<file path="src/rtl/alu_pipe.sv">
// -----------------------------------------------------------------------------
// alu_pipe
//   Handshaked ALU for the MIPS EX stage, placed between the ID/EX operand
//   latches and the EX/MEM register. Single-cycle ops are computed
//   combinationally and land in the output register on the accepting edge.
//   mul runs in an iterative shift-add unit that holds in_ready low until the
//   product is written to the output register WIDTH cycles after accept.
//
// Parameters
//   WIDTH      operand/result width (>=4, power of two)
//   SHW        shift-amount bits, taken from in2[SHW-1:0]
//
// Ports
//   clk        rising-edge clock
//   rst        asynchronous, active-high reset
//   in_valid   operands/op presented
//   in_ready   unit can accept (transfer on in_valid & in_ready)
//   in1        operand A
//   in2        operand B / shift amount
//   aluop      operation select:
//                0 add, 1 sub, 2 and, 3 or, 4 sll, 5 srl, 6 slt, 7 sra,
//                8 xor, 9 nor, 10 sltu, 11 mul, 12-15 reserved (out=0)
//   out_valid  out/zeroflag/ovf hold a result
//   out_ready  consumer takes result on out_valid & out_ready
//   out        result
//   zeroflag   in1 == in2 of the accepted operation (beq compare)
//   ovf        signed overflow of add/sub, 0 for every other op
// -----------------------------------------------------------------------------
module alu_pipe #(
    parameter int WIDTH = 32,
    parameter int SHW   = $clog2(WIDTH)
) (
    input  logic             clk,
    input  logic             rst,
    input  logic             in_valid,
    output logic             in_ready,
    input  logic [WIDTH-1:0] in1,
    input  logic [WIDTH-1:0] in2,
    input  logic [3:0]       aluop,
    output logic             out_valid,
    input  logic             out_ready,
    output logic [WIDTH-1:0] out,
    output logic             zeroflag,
    output logic             ovf
);

    typedef enum logic {
        S_IDLE = 1'b0,
        S_MUL  = 1'b1
    } state_t;

    localparam logic [3:0] OP_ADD  = 4'd0;
    localparam logic [3:0] OP_SUB  = 4'd1;
    localparam logic [3:0] OP_AND  = 4'd2;
    localparam logic [3:0] OP_OR   = 4'd3;
    localparam logic [3:0] OP_SLL  = 4'd4;
    localparam logic [3:0] OP_SRL  = 4'd5;
    localparam logic [3:0] OP_SLT  = 4'd6;
    localparam logic [3:0] OP_SRA  = 4'd7;
    localparam logic [3:0] OP_XOR  = 4'd8;
    localparam logic [3:0] OP_NOR  = 4'd9;
    localparam logic [3:0] OP_SLTU = 4'd10;
    localparam logic [3:0] OP_MUL  = 4'd11;

    // Step counter value during the final shift-add iteration.
    localparam logic [SHW-1:0] CNT_LAST = SHW'(WIDTH - 1);

    // -------------------------------------------------------------------------
    // State and registers
    // -------------------------------------------------------------------------
    state_t           state_q,     state_d;
    logic [WIDTH-1:0] out_q,       out_d;
    logic             zf_q,        zf_d;
    logic             ovf_q,       ovf_d;
    logic             out_valid_q, out_valid_d;
    logic [WIDTH-1:0] mcand_q,     mcand_d;
    logic [WIDTH-1:0] mplier_q,    mplier_d;
    logic [WIDTH-1:0] acc_q,       acc_d;
    logic [SHW-1:0]   cnt_q,       cnt_d;

    logic             accept;

    // -------------------------------------------------------------------------
    // Single-cycle ALU datapath
    // -------------------------------------------------------------------------
    logic [SHW-1:0]   shamt;
    logic [WIDTH-1:0] sum;
    logic [WIDTH-1:0] diff;
    logic [WIDTH-1:0] alu_res;
    logic             alu_ovf;

    // NOTE: every signal written in an always_comb gets a default on entry, so
    // no path through the case statements can leave it unassigned (no latch).
    always_comb begin
        shamt   = in2[SHW-1:0];
        sum     = in1 + in2;
        diff    = in1 - in2;
        alu_res = '0;
        alu_ovf = 1'b0;
        case (aluop)
            OP_ADD: begin
                alu_res = sum;
                // Same-sign operands whose sum flips sign.
                alu_ovf = (in1[WIDTH-1] == in2[WIDTH-1]) &&
                          (sum[WIDTH-1] != in1[WIDTH-1]);
            end
            OP_SUB: begin
                alu_res = diff;
                // Opposite-sign operands whose difference takes B's sign.
                alu_ovf = (in1[WIDTH-1] != in2[WIDTH-1]) &&
                          (diff[WIDTH-1] != in1[WIDTH-1]);
            end
            OP_AND:  alu_res = in1 & in2;
            OP_OR:   alu_res = in1 | in2;
            OP_SLL:  alu_res = in1 << shamt;
            OP_SRL:  alu_res = in1 >> shamt;
            OP_SLT:  alu_res = {{(WIDTH-1){1'b0}}, ($signed(in1) < $signed(in2))};
            OP_SRA:  alu_res = $signed(in1) >>> shamt;
            OP_XOR:  alu_res = in1 ^ in2;
            OP_NOR:  alu_res = ~(in1 | in2);
            OP_SLTU: alu_res = {{(WIDTH-1){1'b0}}, (in1 < in2)};
            default: begin
                // mul is produced by the iterative unit; reserved codes give 0.
                alu_res = '0;
                alu_ovf = 1'b0;
            end
        endcase
    end

    // -------------------------------------------------------------------------
    // Handshake
    // -------------------------------------------------------------------------
    // A held result blocks new work unless the consumer takes it this cycle,
    // which lets single-cycle ops stream at full rate.
    assign in_ready = ~rst && (state_q == S_IDLE) && (~out_valid_q || out_ready);
    assign accept   = in_valid && in_ready;

    // -------------------------------------------------------------------------
    // Shift-add multiplier step
    // -------------------------------------------------------------------------
    logic [WIDTH-1:0] acc_next;

    assign acc_next = acc_q + (mplier_q[0] ? mcand_q : '0);

    // -------------------------------------------------------------------------
    // Next-state logic
    // -------------------------------------------------------------------------
    always_comb begin
        state_d     = state_q;
        out_d       = out_q;
        zf_d        = zf_q;
        ovf_d       = ovf_q;
        out_valid_d = out_valid_q;
        mcand_d     = mcand_q;
        mplier_d    = mplier_q;
        acc_d       = acc_q;
        cnt_d       = cnt_q;

        case (state_q)
            S_IDLE: begin
                if (accept) begin
                    zf_d = (in1 == in2);
                    if (aluop == OP_MUL) begin
                        mcand_d     = in1;
                        mplier_d    = in2;
                        acc_d       = '0;
                        cnt_d       = '0;
                        // Any previous result was either empty or consumed on
                        // this edge; nothing is valid until the product lands.
                        out_valid_d = 1'b0;
                        state_d     = S_MUL;
                    end else begin
                        out_d       = alu_res;
                        ovf_d       = alu_ovf;
                        out_valid_d = 1'b1;
                    end
                end else if (out_valid_q && out_ready) begin
                    out_valid_d = 1'b0;
                end
            end

            S_MUL: begin
                acc_d    = acc_next;
                mcand_d  = mcand_q << 1;
                mplier_d = mplier_q >> 1;
                cnt_d    = cnt_q + SHW'(1);
                if (cnt_q == CNT_LAST) begin
                    out_d       = acc_next;
                    ovf_d       = 1'b0;
                    out_valid_d = 1'b1;
                    state_d     = S_IDLE;
                end
            end

            default: state_d = S_IDLE;
        endcase
    end

    // -------------------------------------------------------------------------
    // Registers
    // -------------------------------------------------------------------------
    // NOTE: sequential state uses non-blocking assignments so every flop
    // samples its _d value from before the edge, independent of statement order.
    always_ff @(posedge clk or posedge rst) begin
        if (rst) begin
            state_q     <= S_IDLE;
            out_q       <= '0;
            zf_q        <= 1'b0;
            ovf_q       <= 1'b0;
            out_valid_q <= 1'b0;
            mcand_q     <= '0;
            mplier_q    <= '0;
            acc_q       <= '0;
            cnt_q       <= '0;
        end else begin
            state_q     <= state_d;
            out_q       <= out_d;
            zf_q        <= zf_d;
            ovf_q       <= ovf_d;
            out_valid_q <= out_valid_d;
            mcand_q     <= mcand_d;
            mplier_q    <= mplier_d;
            acc_q       <= acc_d;
            cnt_q       <= cnt_d;
        end
    end

    assign out       = out_q;
    assign zeroflag  = zf_q;
    assign ovf       = ovf_q;
    assign out_valid = out_valid_q;

endmodule

</file>
<file path="config.mk">
export PLATFORM = ihp-sg13g2
export DESIGN_NAME = alu_pipe
export DESIGN_NICKNAME = d
export VERILOG_FILES = /design/src/rtl/alu_pipe.sv
export SDC_FILE = /design/constraint.sdc
export NUM_CORES = 1
export LEC_CHECK = 0
export ABC_AREA = 0
export BUFFER_PORTS_ARGS = -buffer_cell sg13g2_buf_2
export CAP_MARGIN = 20
export CORE_UTILIZATION = 30
export CTS_CLUSTER_SIZE = 6
export DETAILED_ROUTE_END_ITERATION = 10
export GPL_ROUTABILITY_DRIVEN = 0
export PLACE_DENSITY = 0.53
export SYNTH_ARGS = -nofsm -noshare
export SYNTH_HDL_FRONTEND = slang
export SYNTH_SLANG_ARGS = --single-unit
</file>
<file path="constraint.sdc">
create_clock -name clk -period 5.8 [get_ports clk]
set_clock_uncertainty 0.15 [all_clocks]
set_input_delay 1.45 -clock clk [delete_from_list [all_inputs] [get_ports clk]]
set_output_delay 1.45 -clock clk [all_outputs]
set_load 0.005 [all_outputs]
</file>
<file path="ihp-sg13g2_excerpts/config.mk">
# From ihp-sg13g2/config.mk (excerpt)
# A value set with ?= is a default, which the design's own settings replace.
export DONT_USE_CELLS += \
sg13g2_lgcp_1 \
sg13g2_sighold \
sg13g2_slgcp_1 \
sg13g2_dfrbp_2
export CORE_MARGIN ?= 17.5
export PLACE_DENSITY ?= 0.65
export MIN_ROUTING_LAYER    ?= Metal2
export MAX_ROUTING_LAYER    ?= Metal5
</file>
<file path="ihp-sg13g2_excerpts/tech.lef">
# From ihp-sg13g2/lef/sg13g2_tech.lef (excerpt)
LAYER Metal2
  TYPE ROUTING ;
  DIRECTION VERTICAL ;
  PITCH 0.48 ;
  WIDTH 0.20 ;
END Metal2
LAYER Metal3
  TYPE ROUTING ;
  DIRECTION HORIZONTAL ;
  PITCH 0.42 ;
  WIDTH 0.20 ;
END Metal3
LAYER Metal4
  TYPE ROUTING ;
  DIRECTION VERTICAL ;
  PITCH 0.48 ;
  WIDTH 0.20 ;
END Metal4
LAYER Metal5
  TYPE ROUTING ;
  DIRECTION HORIZONTAL ;
  PITCH 0.42 ;
  WIDTH 0.20 ;
END Metal5
# From ihp-sg13g2/lef/sg13g2_stdcell.lef (excerpt)
SITE CoreSite
  CLASS CORE ;
  SIZE 0.48 BY 3.78 ;
END CoreSite
</file>
<file path="ihp-sg13g2_excerpts/setRC.tcl">
# From ihp-sg13g2/setRC.tcl (excerpt)
# Resistance in kohm and capacitance in pF, per um of wire. Final timing uses extracted values instead.
set_layer_rc -layer Metal2 -resistance 2.53519E-03 -capacitance 1.69121E-04
set_layer_rc -layer Metal3 -resistance 1.54329E-03 -capacitance 1.82832E-04
set_layer_rc -layer Metal4 -resistance 6.31424E-04 -capacitance 1.66454E-04
set_layer_rc -layer Metal5 -resistance 6.84051E-04 -capacitance 8.57431E-05
set_wire_rc -signal -resistance 2.07259E-03 -capacitance 1.73072E-04
set_wire_rc -clock -resistance 2.48603E-03 -capacitance 1.44812E-04
</file>
<file path="ihp-sg13g2_excerpts/cells.lib">
/* Excerpt of the cell library that the flow read, with its values unchanged. It holds, for a
   selection of cell families, the type with the most total area after synthesis of the first run.
   Some cells of the worst setup path after synthesis of the first run are included. Delay tables
   are given for some arcs of that path, cut to the rows and columns near its slews and loads. Where
   several tables fit an arc's edges, the slowest sets its delay; tables that set no delay on this
   path are left out. The other tables are samples, cut to their first index points. Other cells,
   attributes and tables are omitted. */
/* ihp-sg13g2/lib/sg13g2_stdcell_typ_1p20V_25C.lib */
library (sg13g2_stdcell_typ_1p20V_25C) {
  delay_model : table_lookup;
  capacitive_load_unit (1,pf);
  leakage_power_unit : "1pW";
  time_unit : "1ns";
  voltage_unit : "1V";
  nom_temperature : 25;
  nom_voltage : 1.2;
  operating_conditions (sg13g2_stdcell_typ_1p20V_25C) {
    process : 1;
    temperature : 25;
    voltage : 1.2;
  }
  lu_table_template (TIMING_DELAY_7x7ds1) {
    variable_1 : input_net_transition;
    variable_2 : total_output_net_capacitance;
  }
  power_lut_template (passive_POWER_7x1ds1) {
    variable_1 : input_transition_time;
  }
  cell (sg13g2_a22oi_1) {
    area : 10.8486;
    pin (Y) {
      direction : "output";
      function : "!((A1*A2)+(B1*B2))";
      max_capacitance : 0.3;
      timing () {
        related_pin : "B1";
        timing_sense : negative_unate;
        timing_type : combinational;
        when : "(A1 * !A2)";
        cell_rise (TIMING_DELAY_7x7ds1) {
          index_1 ("0.0186, 0.0966");
          index_2 ("0.001, 0.0234, 0.039");
          values ( \
            "0.0570122, 0.189285, 0.279486", \
            "0.0875936, 0.225227, 0.315707" \
          );
        }
      }
    }
    pin (A1) {
      direction : "input";
      capacitance : 0.00310361;
    }
    pin (A2) {
      direction : "input";
      capacitance : 0.00309569;
    }
    pin (B1) {
      direction : "input";
      capacitance : 0.00303787;
    }
    pin (B2) {
      direction : "input";
      capacitance : 0.00301539;
    }
  }
  cell (sg13g2_buf_1) {
    area : 7.2576;
    pin (X) {
      direction : "output";
      function : "A";
      max_capacitance : 0.3;
      timing () {
        related_pin : "A";
        timing_sense : positive_unate;
        timing_type : combinational;
        cell_fall (TIMING_DELAY_7x7ds1) {
          index_1 ("0.0186, 0.0966");
          index_2 ("0.001, 0.0234, 0.039");
          values ( \
            "0.0526983, 0.107891, 0.142774", \
            "0.0854813, 0.142136, 0.177085" \
          );
        }
      }
    }
    pin (A) {
      direction : "input";
      capacitance : 0.00226339;
    }
  }
  cell (sg13g2_buf_2) {
    area : 9.072;
    pin (X) {
      direction : "output";
      function : "A";
      max_capacitance : 0.6;
      timing () {
        related_pin : "A";
        timing_sense : positive_unate;
        timing_type : combinational;
        cell_fall (TIMING_DELAY_7x7ds1) {
          index_1 ("0.0186, 0.0966");
          index_2 ("0.001, 0.0468, 0.078");
          values ( \
            "0.0610477, 0.122568, 0.157706", \
            "0.0973287, 0.160149, 0.195372" \
          );
        }
      }
    }
    pin (A) {
      direction : "input";
      capacitance : 0.00261926;
    }
  }
  cell (sg13g2_dfrbpq_1) {
    area : 48.9888;
    cell_leakage_power : 510.516;
    pin (Q) {
      direction : "output";
      function : "IQ";
      max_capacitance : 0.3;
    }
    pin (CLK) {
      direction : "input";
      capacitance : 0.00276968;
      internal_power () {
        rise_power (passive_POWER_7x1ds1) {
          index_1 ("0.0186, 0.0966, 0.174");
          values ( \
            "0.0110468, 0.0106605, 0.0106869" \
          );
        }
      }
    }
    pin (D) {
      direction : "input";
      capacitance : 0.00141962;
    }
    pin (RESET_B) {
      direction : "input";
      capacitance : 0.00508666;
    }
    ff (IQ,IQN) {
      clear : "RESET_B'";
      clocked_on : "CLK";
      next_state : "D";
    }
  }
  cell (sg13g2_mux2_1) {
    area : 18.144;
    cell_leakage_power : 246.339;
    pin (X) {
      direction : "output";
      function : "(!S*A0)+(S*A1)";
      max_capacitance : 0.3;
      timing () {
        related_pin : "S";
        timing_sense : negative_unate;
        timing_type : combinational;
        when : "(A0 * !A1)";
        cell_fall (TIMING_DELAY_7x7ds1) {
          index_1 ("0.0186, 0.0966, 0.174");
          index_2 ("0.001, 0.0234");
          values ( \
            "0.138607, 0.204684", \
            "0.171992, 0.237997", \
            "0.193266, 0.259153" \
          );
        }
      }
    }
    pin (A0) {
      direction : "input";
      capacitance : 0.00278055;
    }
    pin (A1) {
      direction : "input";
      capacitance : 0.00288461;
    }
    pin (S) {
      direction : "input";
      capacitance : 0.00505031;
    }
  }
  cell (sg13g2_nand3_1) {
    area : 9.072;
    pin (Y) {
      direction : "output";
      function : "!(A*B*C)";
      max_capacitance : 0.3;
      timing () {
        related_pin : "B";
        timing_sense : negative_unate;
        timing_type : combinational;
        cell_fall (TIMING_DELAY_7x7ds1) {
          index_1 ("0.0186, 0.0966");
          index_2 ("0.001, 0.0234");
          values ( \
            "0.0533148, 0.188643", \
            "0.0793009, 0.223065" \
          );
        }
      }
    }
    pin (A) {
      direction : "input";
      capacitance : 0.00287977;
    }
    pin (B) {
      direction : "input";
      capacitance : 0.00300949;
    }
    pin (C) {
      direction : "input";
      capacitance : 0.00297917;
    }
  }
  cell (sg13g2_nor2_1) {
    area : 7.2576;
    cell_leakage_power : 82.9235;
    pin (Y) {
      direction : "output";
      function : "!(A+B)";
      max_capacitance : 0.3;
      timing () {
        related_pin : "B";
        timing_sense : negative_unate;
        timing_type : combinational;
        cell_rise (TIMING_DELAY_7x7ds1) {
          index_1 ("0.0186, 0.0966");
          index_2 ("0.001, 0.0234");
          values ( \
            "0.0354437, 0.167884", \
            "0.0583183, 0.203188" \
          );
        }
      }
    }
    pin (A) {
      direction : "input";
      capacitance : 0.00304068;
    }
    pin (B) {
      direction : "input";
      capacitance : 0.00291906;
    }
  }
  cell (sg13g2_o21ai_1) {
    area : 9.072;
    cell_leakage_power : 126.64;
    pin (Y) {
      direction : "output";
      function : "!((A1+A2)*B1)";
      max_capacitance : 0.3;
      timing () {
        related_pin : "A1";
        timing_sense : negative_unate;
        timing_type : combinational;
        cell_fall (TIMING_DELAY_7x7ds1) {
          index_1 ("0.0966, 0.174, 0.3294");
          index_2 ("0.001, 0.0234");
          values ( \
            "0.0732122, 0.176555", \
            "0.089886, 0.206298", \
            "0.11147, 0.254549" \
          );
        }
      }
    }
    pin (A1) {
      direction : "input";
      capacitance : 0.00337155;
    }
    pin (A2) {
      direction : "input";
      capacitance : 0.0033406;
    }
    pin (B1) {
      direction : "input";
      capacitance : 0.00320963;
    }
  }
}
</file>
* Word-level counts from Yosys, hierarchy flattened
Index checks and enable logic that the tools add are counted.
** Operators by class
- Reduce and logical (&&, ||, !) cells :: 12
- Equality and inequality tests :: 22
- Bitwise gates (word level) :: 7
- Order comparisons :: 2
- Add/sub/neg operators :: 4
- Muxes and demuxes :: 32
- Shifts and indexed selects :: 3
** Operators by type and width (count)
- case mux 32 bit (11 select lines) :: 1
- two-way mux 32 bit :: 10
- case mux 32 bit (2 select lines) :: 4
- adder 32 bit :: 2
- < comparator 32 bit :: 2
- bitwise AND 32 bit :: 1
- equality test 32 bit :: 1
- NOT 32 bit :: 1
- bitwise OR 32 bit :: 1
- << shifter 32 x 5 -> 32 bit :: 1
- right shift 32 x 5 -> 32 bit :: 1
- >>> shifter 32 x 5 -> 32 bit :: 1
- subtractor 32 bit :: 1
- XOR 32 bit :: 1
- equality test 4 x 3 -> 1 bit (second input constant) :: 4
- equality test 4 bit (second input constant) :: 4
- two-way mux 1 bit :: 10
- two-way mux 5 bit :: 2
- case mux 5 bit (2 select lines) :: 1
- equality test 4 x 2 -> 1 bit (second input constant) :: 2
- case mux 1 bit (2 select lines) :: 4
- logical AND 1 bit :: 6
- AND reduction 2 bit :: 3
- adder 5 x 1 -> 5 bit (second input constant) :: 1
- other kinds (11) :: 17
** Word-level totals
- Input port bits :: 72
- Register bits :: 137
- Output and inout bits :: 36

* Depth between registers and ports, before layout
Gate-level depths: netlist of the first run.
- Depth in word-level cells :: 7
- Gate-level depth with buffers :: 23
- Mapped depth without buffers :: 16

* Worst setup path after synthesis of the first run
OpenSTA, ideal clock, no wires.
- Path type :: in2reg
- Start :: input in2[0]
- End :: register ovf_q, in the netlist ovf
- Buffers on the path :: 5
- Library setup time :: 0.132 ns
- Stages :: 21
- Setup slack :: 1.968 ns
- Required time :: 5.518 ns
- Arrival :: 3.550 ns
- Path through :: buf_4 -> nand3_1 -> a21oi_1 -> o21ai_1 -> buf_2 -> a221oi_1 -> buf_2 -> a221oi_1 -> o21ai_1 -> buf_2 -> a221oi_1 -> a21oi_1 -> o21ai_1 -> a22oi_1 -> o21ai_1 -> buf_1 -> nor2_1 -> mux2_1 -> a21oi_1 -> nor2b_1 -> a22oi_1
** Between the ends
- Cells in the longest elaborated chain, start to end :: 7
- Elaborated cells between the ends (all ways) :: 10
- Those cells by class :: add/sub (2); eq/ne (2); mux (4); reduce/logical (2)
** RTL lines
- start, declared :: line 38 : input logic [WIDTH-1:0] in2,
- subtractor 32 bit / adder 32 bit (equally long branches) :: line 97, 96
- != test 1 bit, on equally long branches :: line 111, 105
- logical AND 1 bit, on equally long branches :: line 110, 104
- case mux 1 bit (2 select lines) (*) :: line 100 : case (aluop)
- two-way mux 1 bit (*) :: line 163 : if (aluop == OP_MUL) begin
- two-way mux 1 bit (*) :: line 161 : if (accept) begin
- case mux 1 bit (2 select lines) (*) :: line 159 : case (state_q)
- end signal, assigned :: line 219 : ovf_q <= ovf_d;
- end, declared :: line 74 : logic ovf_q, ovf_d;
Every way passes the cells marked *; elsewhere a longest branch is shown, timed or not. The select of a mux whose other input is x is not followed.
A chain may end at the register's enable or synchronous reset.

* Final worst setup path of the first run
- Start :: input in2[1]
- End :: register ovf_q, in the netlist ovf
The elaborated chain is that of the path after synthesis.

* Cells and area after synthesis of the first run, for the excerpt's cell types
** Cells by type
- dfrbpq_1 :: count 137, area of all instances 6711.5 µm²
- o21ai_1 :: count 296, area of all instances 2685.3 µm²
- nor2_1 :: count 363, area of all instances 2634.5 µm²
- mux2_1 :: count 115, area of all instances 2086.6 µm²
- buf_1 :: count 285, area of all instances 2068.4 µm²
- a22oi_1 :: count 84, area of all instances 911.3 µm²
- nand3_1 :: count 59, area of all instances 535.2 µm²
- buf_2 :: count 24, area of all instances 217.7 µm²
- types not in the excerpt (27) :: count 1222, area of all instances 12154.7 µm²
- all cells :: count 2585, area of all instances 30005.2 µm²

* Slew, load and delay along the worst setup path after synthesis of the first run
OpenSTA, ideal clock, no wires.
** Start of the path
- Path type :: in2reg
- Input arrival :: 1.4500 ns
** Arcs
- buf_4 :: timing arc A to X, edge in and out rise to rise, slew at the input 0.0000 ns, load capacitance 0.0281 pF, cell delay 0.0830 ns
- nand3_1 :: timing arc B to Y, edge in and out rise to fall, slew at the input 0.0442 ns, load capacitance 0.0030 pF, cell delay 0.0742 ns
- a21oi_1 :: timing arc A2 to Y, edge in and out fall to rise, slew at the input 0.0582 ns, load capacitance 0.0094 pF, cell delay 0.1196 ns
- o21ai_1 :: timing arc A1 to Y, edge in and out rise to fall, slew at the input 0.1068 ns, load capacitance 0.0026 pF, cell delay 0.0828 ns
- buf_2 :: timing arc A to X, edge in and out fall to fall, slew at the input 0.0448 ns, load capacitance 0.0145 pF, cell delay 0.0915 ns
- a221oi_1 :: timing arc B1 to Y, edge in and out fall to rise, slew at the input 0.0360 ns, load capacitance 0.0027 pF, cell delay 0.1163 ns
- buf_2 :: timing arc A to X, edge in and out rise to rise, slew at the input 0.1046 ns, load capacitance 0.0176 pF, cell delay 0.1218 ns
- a221oi_1 :: timing arc B1 to Y, edge in and out rise to fall, slew at the input 0.0500 ns, load capacitance 0.0094 pF, cell delay 0.0956 ns
- o21ai_1 :: timing arc A1 to Y, edge in and out fall to rise, slew at the input 0.1032 ns, load capacitance 0.0027 pF, cell delay 0.1089 ns
- buf_2 :: timing arc A to X, edge in and out rise to rise, slew at the input 0.0700 ns, load capacitance 0.0146 pF, cell delay 0.1018 ns
- a221oi_1 :: timing arc B1 to Y, edge in and out rise to fall, slew at the input 0.0433 ns, load capacitance 0.0058 pF, cell delay 0.0769 ns
- a21oi_1 :: timing arc A2 to Y, edge in and out fall to rise, slew at the input 0.0989 ns, load capacitance 0.0126 pF, cell delay 0.1543 ns
- o21ai_1 :: timing arc A1 to Y, edge in and out rise to fall, slew at the input 0.1337 ns, load capacitance 0.0057 pF, cell delay 0.1044 ns
- a22oi_1 :: timing arc B1 to Y, edge in and out fall to rise, slew at the input 0.0652 ns, load capacitance 0.0094 pF, cell delay 0.1263 ns
- o21ai_1 :: timing arc A1 to Y, edge in and out rise to fall, slew at the input 0.1225 ns, load capacitance 0.0022 pF, cell delay 0.0847 ns
- buf_1 :: timing arc A to X, edge in and out fall to fall, slew at the input 0.0450 ns, load capacitance 0.0118 pF, cell delay 0.0907 ns
- nor2_1 :: timing arc B to Y, edge in and out fall to rise, slew at the input 0.0465 ns, load capacitance 0.0051 pF, cell delay 0.0687 ns
- mux2_1 :: timing arc S to X, edge in and out rise to fall, slew at the input 0.0653 ns, load capacitance 0.0030 pF, cell delay 0.1645 ns
- a21oi_1 :: timing arc A2 to Y, edge in and out fall to rise, slew at the input 0.0359 ns, load capacitance 0.0023 pF, cell delay 0.0689 ns
- nor2b_1 :: timing arc B_N to Y, edge in and out rise to rise, slew at the input 0.0601 ns, load capacitance 0.0032 pF, cell delay 0.1023 ns
- a22oi_1 :: timing arc A2 to Y, edge in and out rise to fall, slew at the input 0.0507 ns, load capacitance 0.0014 pF, cell delay 0.0627 ns
** End of the path
- Arrival :: 3.5502 ns
- Required time :: 5.5181 ns
- Setup slack :: 1.9679 ns

==> metrics.txt, run 1 <==
number of global-route vias before repair=18,529; Int Pwr=0.00412 W; Max Slew Vio Count=0; total track usage=0.0981; utilization after layout=0.328; fin crit share=0.798; setup TNS=0 ps; DR WL Metal3=49,300 um; top cells by count, synth=nor2_1, o21ai_1, buf_1, nand2_1, a21oi_1; I/O pins=108; post-layout net count=2,737; GRT busiest layer=Metal2; Clk pwr share=0.257; Worst R2R Start=mplier_q[0]; unrepaired setup endpoints after global routing=false; initial antenna violation count=0; Fillers=6,755; grt Metal4 use=0.00368; violated checks=fanout limit; syn_nets=2,657; status=finished, violations left; final hold vios=0; number of setup buffers added after CTS=0; Reg-to-Reg End=out[28]; WL Metal4=4360 um; CP Data Required Time=5800 ps; MaxCap Viol Count=0; number of max-fanout violations in the final report=1; Area after DPL=30,300 um2; top area cells in the synthesized netlist=dfrbpq_1, o21ai_1, nor2_1; FP Rows=83; largest net degree at the start of global routing=17; register area=6710 um2; initial DRC count=1,289; Sequential Power Share=0.322; wire length on Metal2=41,200 um; Clock transition at path regs=20 ps; worst slew pin tran=903 ps; Non-Filler Cell Area, Final=32,500 um2; slew margin rel.=0.640; DPL Wire Length=79,600 um; Max VDD drop=4.70 mV; CP Capture Type=flip-flop; total iterations of the first detailed-routing run=5; Power Density=198 nW/um2; CTS hold repair buffers=0; Skew-Pair Late Insertion Delay=290 ps; Die ar.=123,000 um2; Vias/cell=6.99; sequential share of the synthesized area=0.224; synthesized cell area=30,000 um2; Initial Util=0.303; Net Sw Frac=0.361; count of input and output buffers=107; grt Metal2 use=0.207; Critical Path End=ovf; clk root buf=buf_16; global-route wire length before repair=139,000 um; GR Util Metal3=0.182; Overflow after GRT=0; worst setup path class=primary input to flip-flop; Core ar.=99,100 um2; fmax=216 MHz; crit path DAT=4630 ps; combinational share of power=0.420; min cycle time layout=4630 ps; clk buf depth=3; CP Launch Point=in2[1]; Leak=4290 nW; endpoints failing setup=0; DRC Markers=0; largest area contributor in the netlist=dfrbpq_1; crit-path max FO=8; P&R area growth vs syn=8.45%; cell count after synthesis=2,585; flop2flop setup slack=2230 ps; TritonCTS clock tree=done; ANT nets after route=0; htree depth=5; clock sink total=137; most frequent cell after synthesis=nor2_1; Die Y=351 um; WHS=141 ps; Num CTS Buffers=49; via count=18,689; tap cells=0; synthesized flop and latch total=137; number of cells upsized or downsized after cts=0; share of layout cells above drive strength 1=0.0603; WL/cell=35.6 um; HP Class=flip-flop to flip-flop; die span in x=351 um; post-synth cell types=35; top_reg_cell synth=dfrbpq_1; cell depth of the worst flop-to-flop path=18; Worst setup SP type=primary input; NetSw=0.00233 W; Syn Area/Cell=11.6 um2; Synth warnings=1; final wirelength=95,200 um; # diodes=0; top-area cell type share of the netlist area=0.224; Multi-input gate area=19,900 um2
==> power by group through the flow <==
stage                     combinational [W]  clock (W)  sequential (W)
after floorplan                     0.00215          0         0.00191
after global placement              0.00261          0         0.00208
after detailed placement            0.00266          0         0.00208
after CTS                           0.00268    0.00166         0.00208
after global routing                0.00299    0.00171         0.00212
final                               0.00271    0.00166         0.00208
==> cell type report <==
cell class | count | share of cell area
multi-input combinational | 1964 | 0.613
clock buffer | 49 | 0.0683
clock inverter | 9 | 0.00151
timing repair buffer | 349 | 0.0838
sequential | 137 | 0.206
inverter | 164 | 0.0275
==> routing by layer <==
metal | vias up | share of wire
Metal1 | 9124 | -
Metal2 | 8865 | 0.43
Metal3 | 678 | 0.52
Metal4 | 22 | 0.046
Metal5 | - | 0.0031
==> sequential cells by signal, summed over array words and instances (netlist names) <==
signal and cells:
out_valid 1, zeroflag 1, mplier_q 32, ovf 1, state_q 1, mcand_q 32, out 32, acc_q 32
cnt_q 5
==> stage by stage <==
stage	total power (W)	setup WS [ps]	cells
5_1_grt	0.00681	952	2672
3_5_place_dp	0.00475	989	2614
6_report	0.00645	1170	2672
2_1_floorplan	0.00406	1650	2585
3_3_place_gp	0.00469	1030	2614
4_1_cts	0.00642	1290	2672
==> worst min-delay path by stage <==
stage,from,end,slack (ps),depth (start not counted)
3_3_place_gp,out[7],out[7],120,2
6_report,mplier_q[27],mplier_q[27],140,2
5_1_grt,out[7],out[7],160,2
2_1_floorplan,mplier_q[17],mplier_q[17],120,2
3_5_place_dp,mplier_q[22],mplier_q[22],140,2
4_1_cts,mplier_q[22],mplier_q[22],140,2
==> critical path, stage by stage <==
cell	delay (ps)
buf_2	120
inv_1	180
a21oi_1	190
o21ai_1	270
a221oi_1	270
a221oi_1	390
o21ai_1	300
a221oi_1	230
a21oi_1	180
o21ai_1	170
a22oi_1	150
o21ai_1	230
nor2_1	80
mux2_1	130
a21oi_1	70
nor2b_1	130
a22oi_1	80
==> cells by family (layout without fill, tap and decap cells) <==
group | Yosys count | after routing | synth area share
and+or+nand+nor | 921 | 921 | 0.248
AOI/OAI and AO/OA | 767 | 767 | 0.267
buffers and inverters | 484 | 571 | 0.112
xor gates and xnor gates | 159 | 159 | 0.0769
DFF | 137 | 137 | 0.224
muxes | 117 | 117 | 0.0721
==> layout by cell type (no fill, tap or decap), types with 10 or more instances in the layout <==
| cell | n |
|---|---|
| nor3_1 | 73 |
| xor2_1 | 60 |
| xnor2_1 | 99 |
| nand3b_1 | 10 |
| a21o_1 | 61 |
| buf_16 | 49 |
| nand3_1 | 59 |
| a21oi_1 | 198 |
| buf_2 | 107 |
| and2_1 | 52 |
| inv_1 | 172 |
| nand2b_1 | 24 |
| nand4_1 | 21 |
| buf_1 | 242 |
| dfrbpq_1 | 137 |
| mux2_1 | 115 |
| a221oi_1 | 127 |
| nor2b_1 | 19 |
| a22oi_1 | 84 |
| nor2_1 | 363 |
| or2_1 | 21 |
| nor4_1 | 18 |
| nand2_1 | 244 |
| o21ai_1 | 296 |
No activity file was read; power rests on OpenSTA's default activity.
==> run 2, diff against run 1 <==
--- a/config.mk
+++ b/config.mk
@@ -12,7 +12,7 @@
 export CTS_CLUSTER_SIZE = 6
 export DETAILED_ROUTE_END_ITERATION = 10
 export GPL_ROUTABILITY_DRIVEN = 0
-export PLACE_DENSITY = 0.53
+export PLACE_DENSITY = 0.55
 export SYNTH_ARGS = -nofsm -noshare
 export SYNTH_HDL_FRONTEND = slang
 export SYNTH_SLANG_ARGS = --single-unit
==> constraint.sdc (replaced) <==
create_clock -name clk -period 4.1 [get_ports clk]
set_clock_uncertainty 0.15 [all_clocks]
set_input_delay 1.025 -clock clk [delete_from_list [all_inputs] [get_ports clk]]
set_output_delay 1.025 -clock clk [all_outputs]
set_load 0.005 [all_outputs]
==> run 2 against run 1 <==
  * The flow still finishes with violations (fanout limit)
  * Sequential share of layout area shrank 0.095 points
  * Total power is 42% higher
  * Sequential power grew 41%
  * First-iteration DRC count increased by 16%
  * Register-to-register slack worse by 1500 ps
  * Critical path depth did not move
  * Count of clock-buffer cells in the layout is the same
  * Highest routed layer unchanged
  * Die area is the same
  * Critical path type unchanged
  * Non-clock buffer count up 20
  * Core utilization grew 0.15 points
==> metrics.txt, run 2 (synthesized netlist as in run 1, its figures left out) <==
tap cells=0 (unchanged); Vias/cell=7.07 (was 6.99); cell mode on critical path=o21ai_1 (unchanged); # diodes=0 (unchanged); DRC Markers=0 (unchanged); initial DRC count=1,499 (was 1,289); Sequential Power Share=0.322 (about the same); worst slew pin tran=845 ps (was 903 ps); status=finished, violations left (unchanged); Clock transition at path regs=20 ps (about the same); Die ar.=123,000 um2 (unchanged); Max Slew Vio Count=0 (unchanged); Clk pwr share=0.259 (was 0.257); final wirelength=96,300 um (was 95,200 um); utilization after layout=0.330 (was 0.328); Slowest-stage cell, CP=o21ai_1 (was a221oi_1); Net Sw Frac=0.362 (was 0.361); Max VDD drop=15.5 mV (was 4.70 mV); Core ar.=99,100 um2 (unchanged); via count=19,035 (was 18,689); total track usage=0.0989 (was 0.0981); count of input and output buffers=107 (unchanged); DPL Wire Length=80,200 um (was 79,600 um); ANT nets after route=0 (unchanged); min cycle time layout=3730 ps; violated checks=fanout limit (unchanged); Initial Util=0.303 (unchanged); unrepaired setup endpoints after global routing=false (unchanged); crit-path cells=buf_2 > nand3_1 > a21oi_1 > o21ai_1 > a221oi_1 > a221oi_1 > o21ai_1 > a221oi_1 > a21oi_1 > o21ai_1 > a22oi_1 > o21ai_1 > nor2_1 > mux2_1 > a21oi_1 > nor2b_1 > a22oi_1 (was buf_2 > inv_1 > a21oi_1 > o21ai_1 > a221oi_1 > a221oi_1 > o21ai_1 > a221oi_1 > a21oi_1 > o21ai_1 > a22oi_1 > o21ai_1 > nor2_1 > mux2_1 > a21oi_1 > nor2b_1 > a22oi_1); P&R area growth vs syn=8.95% (was 8.45%); crit path DAT=3740 ps (was 4630 ps); clk root buf=buf_16 (unchanged); initial antenna violation count=0 (unchanged); total iterations of the first detailed-routing run=6 (was 5); endpoints failing setup=0 (unchanged); Num CTS Buffers=49 (unchanged); worst setup path class=primary input to flip-flop (unchanged); NetSw=0.00331 W (was 0.00233 W); Skew-Pair Late Insertion Delay=300 ps (was 290 ps); number of global-route vias before repair=18,647 (was 18,529); most common cell after layout, fill and taps aside=nor2_1 (unchanged); die span in x=351 um (unchanged); htree depth=5 (unchanged); largest net degree at the start of global routing=17 (unchanged); share of layout cells above drive strength 1=0.0609 (was 0.0603); WHS=128 ps (was 141 ps); global-route wire length before repair=140,000 um (was 139,000 um); Overflow after GRT=0 (unchanged); total power=0.00914 W (was 0.00645 W); TritonCTS clock tree=done (unchanged); commonest cells after routing, fill and taps aside=nor2_1, o21ai_1, buf_1, nand2_1, a21oi_1 (was nor2_1, o21ai_1, nand2_1, buf_1, a21oi_1); CP bufs+invs=1 (was 2); crit-path max cell delay=320 ps (was 390 ps); fin crit share=0.910; I/O pins=108 (unchanged); FP Rows=83 (unchanged); CTS hold repair buffers=0 (unchanged); combinational share of power=0.420 (about the same); clk buf depth=3 (unchanged); Die Y=351 um (unchanged); clock sink total=137 (unchanged); Leak=4280 nW (was 4290 nW); Worst setup SP type=primary input (unchanged); MaxCap Viol Count=0 (unchanged); WL/cell=35.8 um (was 35.6 um); setup TNS=0 ps (unchanged); fmax=268 MHz; CP Data Required Time=4110 ps (was 5800 ps); number of cells upsized or downsized after cts=0 (unchanged); Power Density=280 nW/um2 (was 198 nW/um2); number of setup buffers added after CTS=0 (unchanged); Int Pwr=0.00583 W (was 0.00412 W); slew margin rel.=0.663 (was 0.640); number of max-fanout violations in the final report=1 (unchanged); final hold vios=0 (unchanged); crit-path max FO=6 (was 8); HP Class=flip-flop to flip-flop (unchanged); post-layout net count=2,757 (was 2,737); CP Capture Type=flip-flop (unchanged); cell family with most CP delay=compound AO/OA/AOI/OAI gates (unchanged)
run 2: tightest hold or removal path: cells and delay by family, from the launching register on:
| family | cells | cell delay [ps] |
|---|---|---|
| flip-flops | 1 | 170 |
| AO/OA/AOI/OAI | 1 | 40 |
| AND/OR/NAND/NOR | 1 | 40 |
run 2: layer usage:
metal | vias up | global-route usage | wire, um
Metal5 | - | 0.000390 | 315
Metal4 | 28 | 0.00310 | 5180
Metal3 | 793 | 0.186 | 50200
Metal2 | 9062 | 0.207 | 40700
Metal1 | 9152 | - | -
run 2: power groups by stage:
stage,registers (W),clock network (W),logic [W]
2_1_floorplan,0.00270,0,0.00304
3_3_place_gp,0.00294,0,0.00367
3_5_place_dp,0.00294,0,0.00374
4_1_cts,0.00293,0.00237,0.00379
5_1_grt,0.00300,0.00243,0.00422
6_report,0.00294,0.00236,0.00384
run 2: cell type report:
| class | count | area [um2] |
|---|---|---|
| flip-flops and latches | 137 | 6710 |
| repair buffers | 369 | 2880 |
| clock buffers | 49 | 2220 |
| fillers | 6744 | 66400 |
| clock inverters | 9 | 49.0 |
| inverters | 164 | 894 |
| multi-input cells | 1964 | 19900 |
run 2: per-stage QoR:
step	cell area, um2	worst slack, ps	instances
floorplan	30000	378	2585
global placement	30400	268	2634
detailed placement	30400	190	2634
CTS	32700	526	2692
global route	32700	235	2692
finish	32700	370	2692
run 2: final timing paths:
kind	cells after the start	start	end	slack (ps)
worst max-delay path	17	in1[0]	ovf	370
worst min-delay path	2	out[7]	out[7]	130
worst max register to register	18	mplier_q[0]	out[28]	710
worst min register to register	2	out[7]	out[7]	130
max in group asynchronous	6	rst	mplier_q[8]	1850
min in group asynchronous	2	rst	out_valid	970
==> run 3, diff against run 2 <==
--- a/config.mk
+++ b/config.mk
@@ -12,7 +12,7 @@
 export CTS_CLUSTER_SIZE = 6
 export DETAILED_ROUTE_END_ITERATION = 10
 export GPL_ROUTABILITY_DRIVEN = 0
-export PLACE_DENSITY = 0.55
+export PLACE_DENSITY = 0.53
 export SYNTH_ARGS = -nofsm -noshare
 export SYNTH_HDL_FRONTEND = slang
 export SYNTH_SLANG_ARGS = --single-unit
==> constraint.sdc (replaced) <==
create_clock -name clk -period 4.4 [get_ports clk]
set_clock_uncertainty 0.15 [all_clocks]
set_input_delay 1.1 -clock clk [delete_from_list [all_inputs] [get_ports clk]]
set_output_delay 1.1 -clock clk [all_outputs]
set_load 0.005 [all_outputs]
==> run 3 against run 2 <==
  * The run still ends with fanout limit unresolved
  * Worst hold slack better by 7.3 ps
  * Total power is 7.0% lower
  * Setup slack improved by 97 ps
  * Combinational power decreased by 7.0%
  * First-iteration DRC count is 8.6% lower
  * Via count fell by 1.4%
  * Clock power down 7%
  * Core utilization about the same
  * Non-clock buffer count increased by 1
  * Critical path type unchanged
  * Critical endpoint is now out[31]
  * Largest cell class unchanged
==> metrics.txt, run 3 (synthesized netlist as in run 1, its figures left out) <==
htree depth=5 (unchanged); min cycle time layout=3930 ps; crit path DAT=3940 ps (was 3740 ps); Initial Util=0.303 (unchanged); tap cells=0 (unchanged); clock sink total=137 (unchanged); setup TNS=0 ps (unchanged); HP Class=flip-flop to flip-flop (unchanged); Worst setup SP type=primary input (unchanged); slew margin rel.=0.674 (was 0.663); commonest cells after routing, fill and taps aside=nor2_1, o21ai_1, buf_1, nand2_1, a21oi_1 (unchanged); fmax=254 MHz; most common cell after layout, fill and taps aside=nor2_1 (unchanged); share of layout cells above drive strength 1=0.0605 (was 0.0609); ANT nets after route=0 (unchanged); number of setup buffers added after CTS=0 (unchanged); initial DRC count=1,370 (was 1,499); DRC Markers=0 (unchanged); Die Y=351 um (unchanged); Leak=4270 nW (was 4280 nW); I/O pins=108 (unchanged); WHS=135 ps (was 128 ps); initial antenna violation count=0 (unchanged); number of global-route vias before repair=18,389 (was 18,647); Clock transition at path regs=20 ps (about the same); number of cells upsized or downsized after cts=0 (unchanged); MaxCap Viol Count=0 (unchanged); unrepaired setup endpoints after global routing=false (unchanged); Overflow after GRT=0 (unchanged); final wirelength=95,900 um (was 96,300 um); TritonCTS clock tree=done (unchanged); via count=18,778 (was 19,035); # diodes=0 (unchanged); DPL Wire Length=80,100 um (was 80,200 um); violated checks=fanout limit (unchanged); CP Data Required Time=4400 ps (was 4110 ps); final hold vios=0 (unchanged); Fillers=6,808 (was 6,744); Core ar.=99,100 um2 (unchanged); WL/cell=35.6 um (was 35.8 um); Skew-Pair Late Insertion Delay=290 ps (was 300 ps); Num CTS Buffers=49 (unchanged); endpoints failing setup=0 (unchanged); post-layout net count=2,758 (was 2,757); global-route wire length before repair=139,000 um (was 140,000 um); P&R area growth vs syn=8.97% (was 8.95%); CTS hold repair buffers=0 (unchanged); count of input and output buffers=107 (unchanged); Vias/cell=6.97 (was 7.07); total track usage=0.0984 (was 0.0989); worst setup path class=primary input to flip-flop (unchanged); status=finished, violations left (unchanged); clk root buf=buf_16 (unchanged); fin crit share=0.894; crit-path max FO=8 (was 6); Die ar.=123,000 um2 (unchanged); FP Rows=83 (unchanged); utilization after layout=0.330 (about the same); flop2flop setup slack=950 ps (was 710 ps); Power Density=260 nW/um2 (was 280 nW/um2); number of max-fanout violations in the final report=1 (unchanged); die span in x=351 um (unchanged); CP Capture Type=flip-flop (unchanged); total iterations of the first detailed-routing run=5 (was 6); Max Slew Vio Count=0 (unchanged); Max VDD drop=5.93 mV (was 15.5 mV); largest net degree at the start of global routing=17 (unchanged); worst slew pin tran=817 ps (was 845 ps); clk buf depth=3 (unchanged)
==> run 3: per-stage QoR <==
step | area [um2] | instances | power (W) | worst slack (ps)
after global placement | 30400 | 2635 | 0.00617 | 298
final | 32700 | 2693 | 0.00850 | 467
after detailed placement | 30400 | 2635 | 0.00624 | 285
after floorplan | 30000 | 2585 | 0.00535 | 603
after CTS | 32700 | 2693 | 0.00846 | 622
after global routing | 32700 | 2693 | 0.00896 | 262
==> run 3: layer usage <==
| layer | global-route usage | vias to the layer above | routed length [um] |
|---|---|---|---|
| Metal5 | 0.000613 | - | 283 |
| Metal4 | 0.00314 | 16 | 4420 |
| Metal3 | 0.182 | 674 | 49400 |
| Metal2 | 0.210 | 8912 | 41800 |
| Metal1 | - | 9176 | - |
==> run 3: path summary, 6_finish.rpt <==
path,startpoint,end,cells after the start
worst max-delay path,in1[15],out[31],17
worst min-delay path,out[2],out[2],2
worst min register to register,out[2],out[2],2
min in group asynchronous,rst,acc_q[17],2
worst max register to register,mplier_q[0],out[28],17
max in group asynchronous,rst,out[3],5
==> run 3: layout make-up <==
| cell class | instances | area, um2 | area share |
|---|---|---|---|
| Clock inverter | 9 | 49.0 | 0.00150 |
| Inverter | 164 | 894 | 0.0274 |
| Multi-Input combinational cell | 1964 | 19900 | 0.610 |
| Sequential cell | 137 | 6710 | 0.205 |
| Timing Repair Buffer | 370 | 2880 | 0.0882 |
| Clock buffer | 49 | 2220 | 0.0680 |
==> run 3: power by group <==
part           total [W]  internal (W)  switching (W)
sequential       0.00274       0.00240       0.000335
clock            0.00219       0.00162       0.000569
combinational    0.00357       0.00141        0.00215
==> run 3: critical path: stages <==
cell      delay, ps
buf_2           140
xnor2_1         300
nand3_1         290
nor4_1          240
a21oi_1         160
a221oi_1        200
a21oi_1         110
and3_1          110
nor3_1          130
a21o_1          150
a22oi_1         130
nor4_1          210
nor4_2          120
a221oi_1        180
nor3_1           90
nand3b_1        120
a221oi_1        140
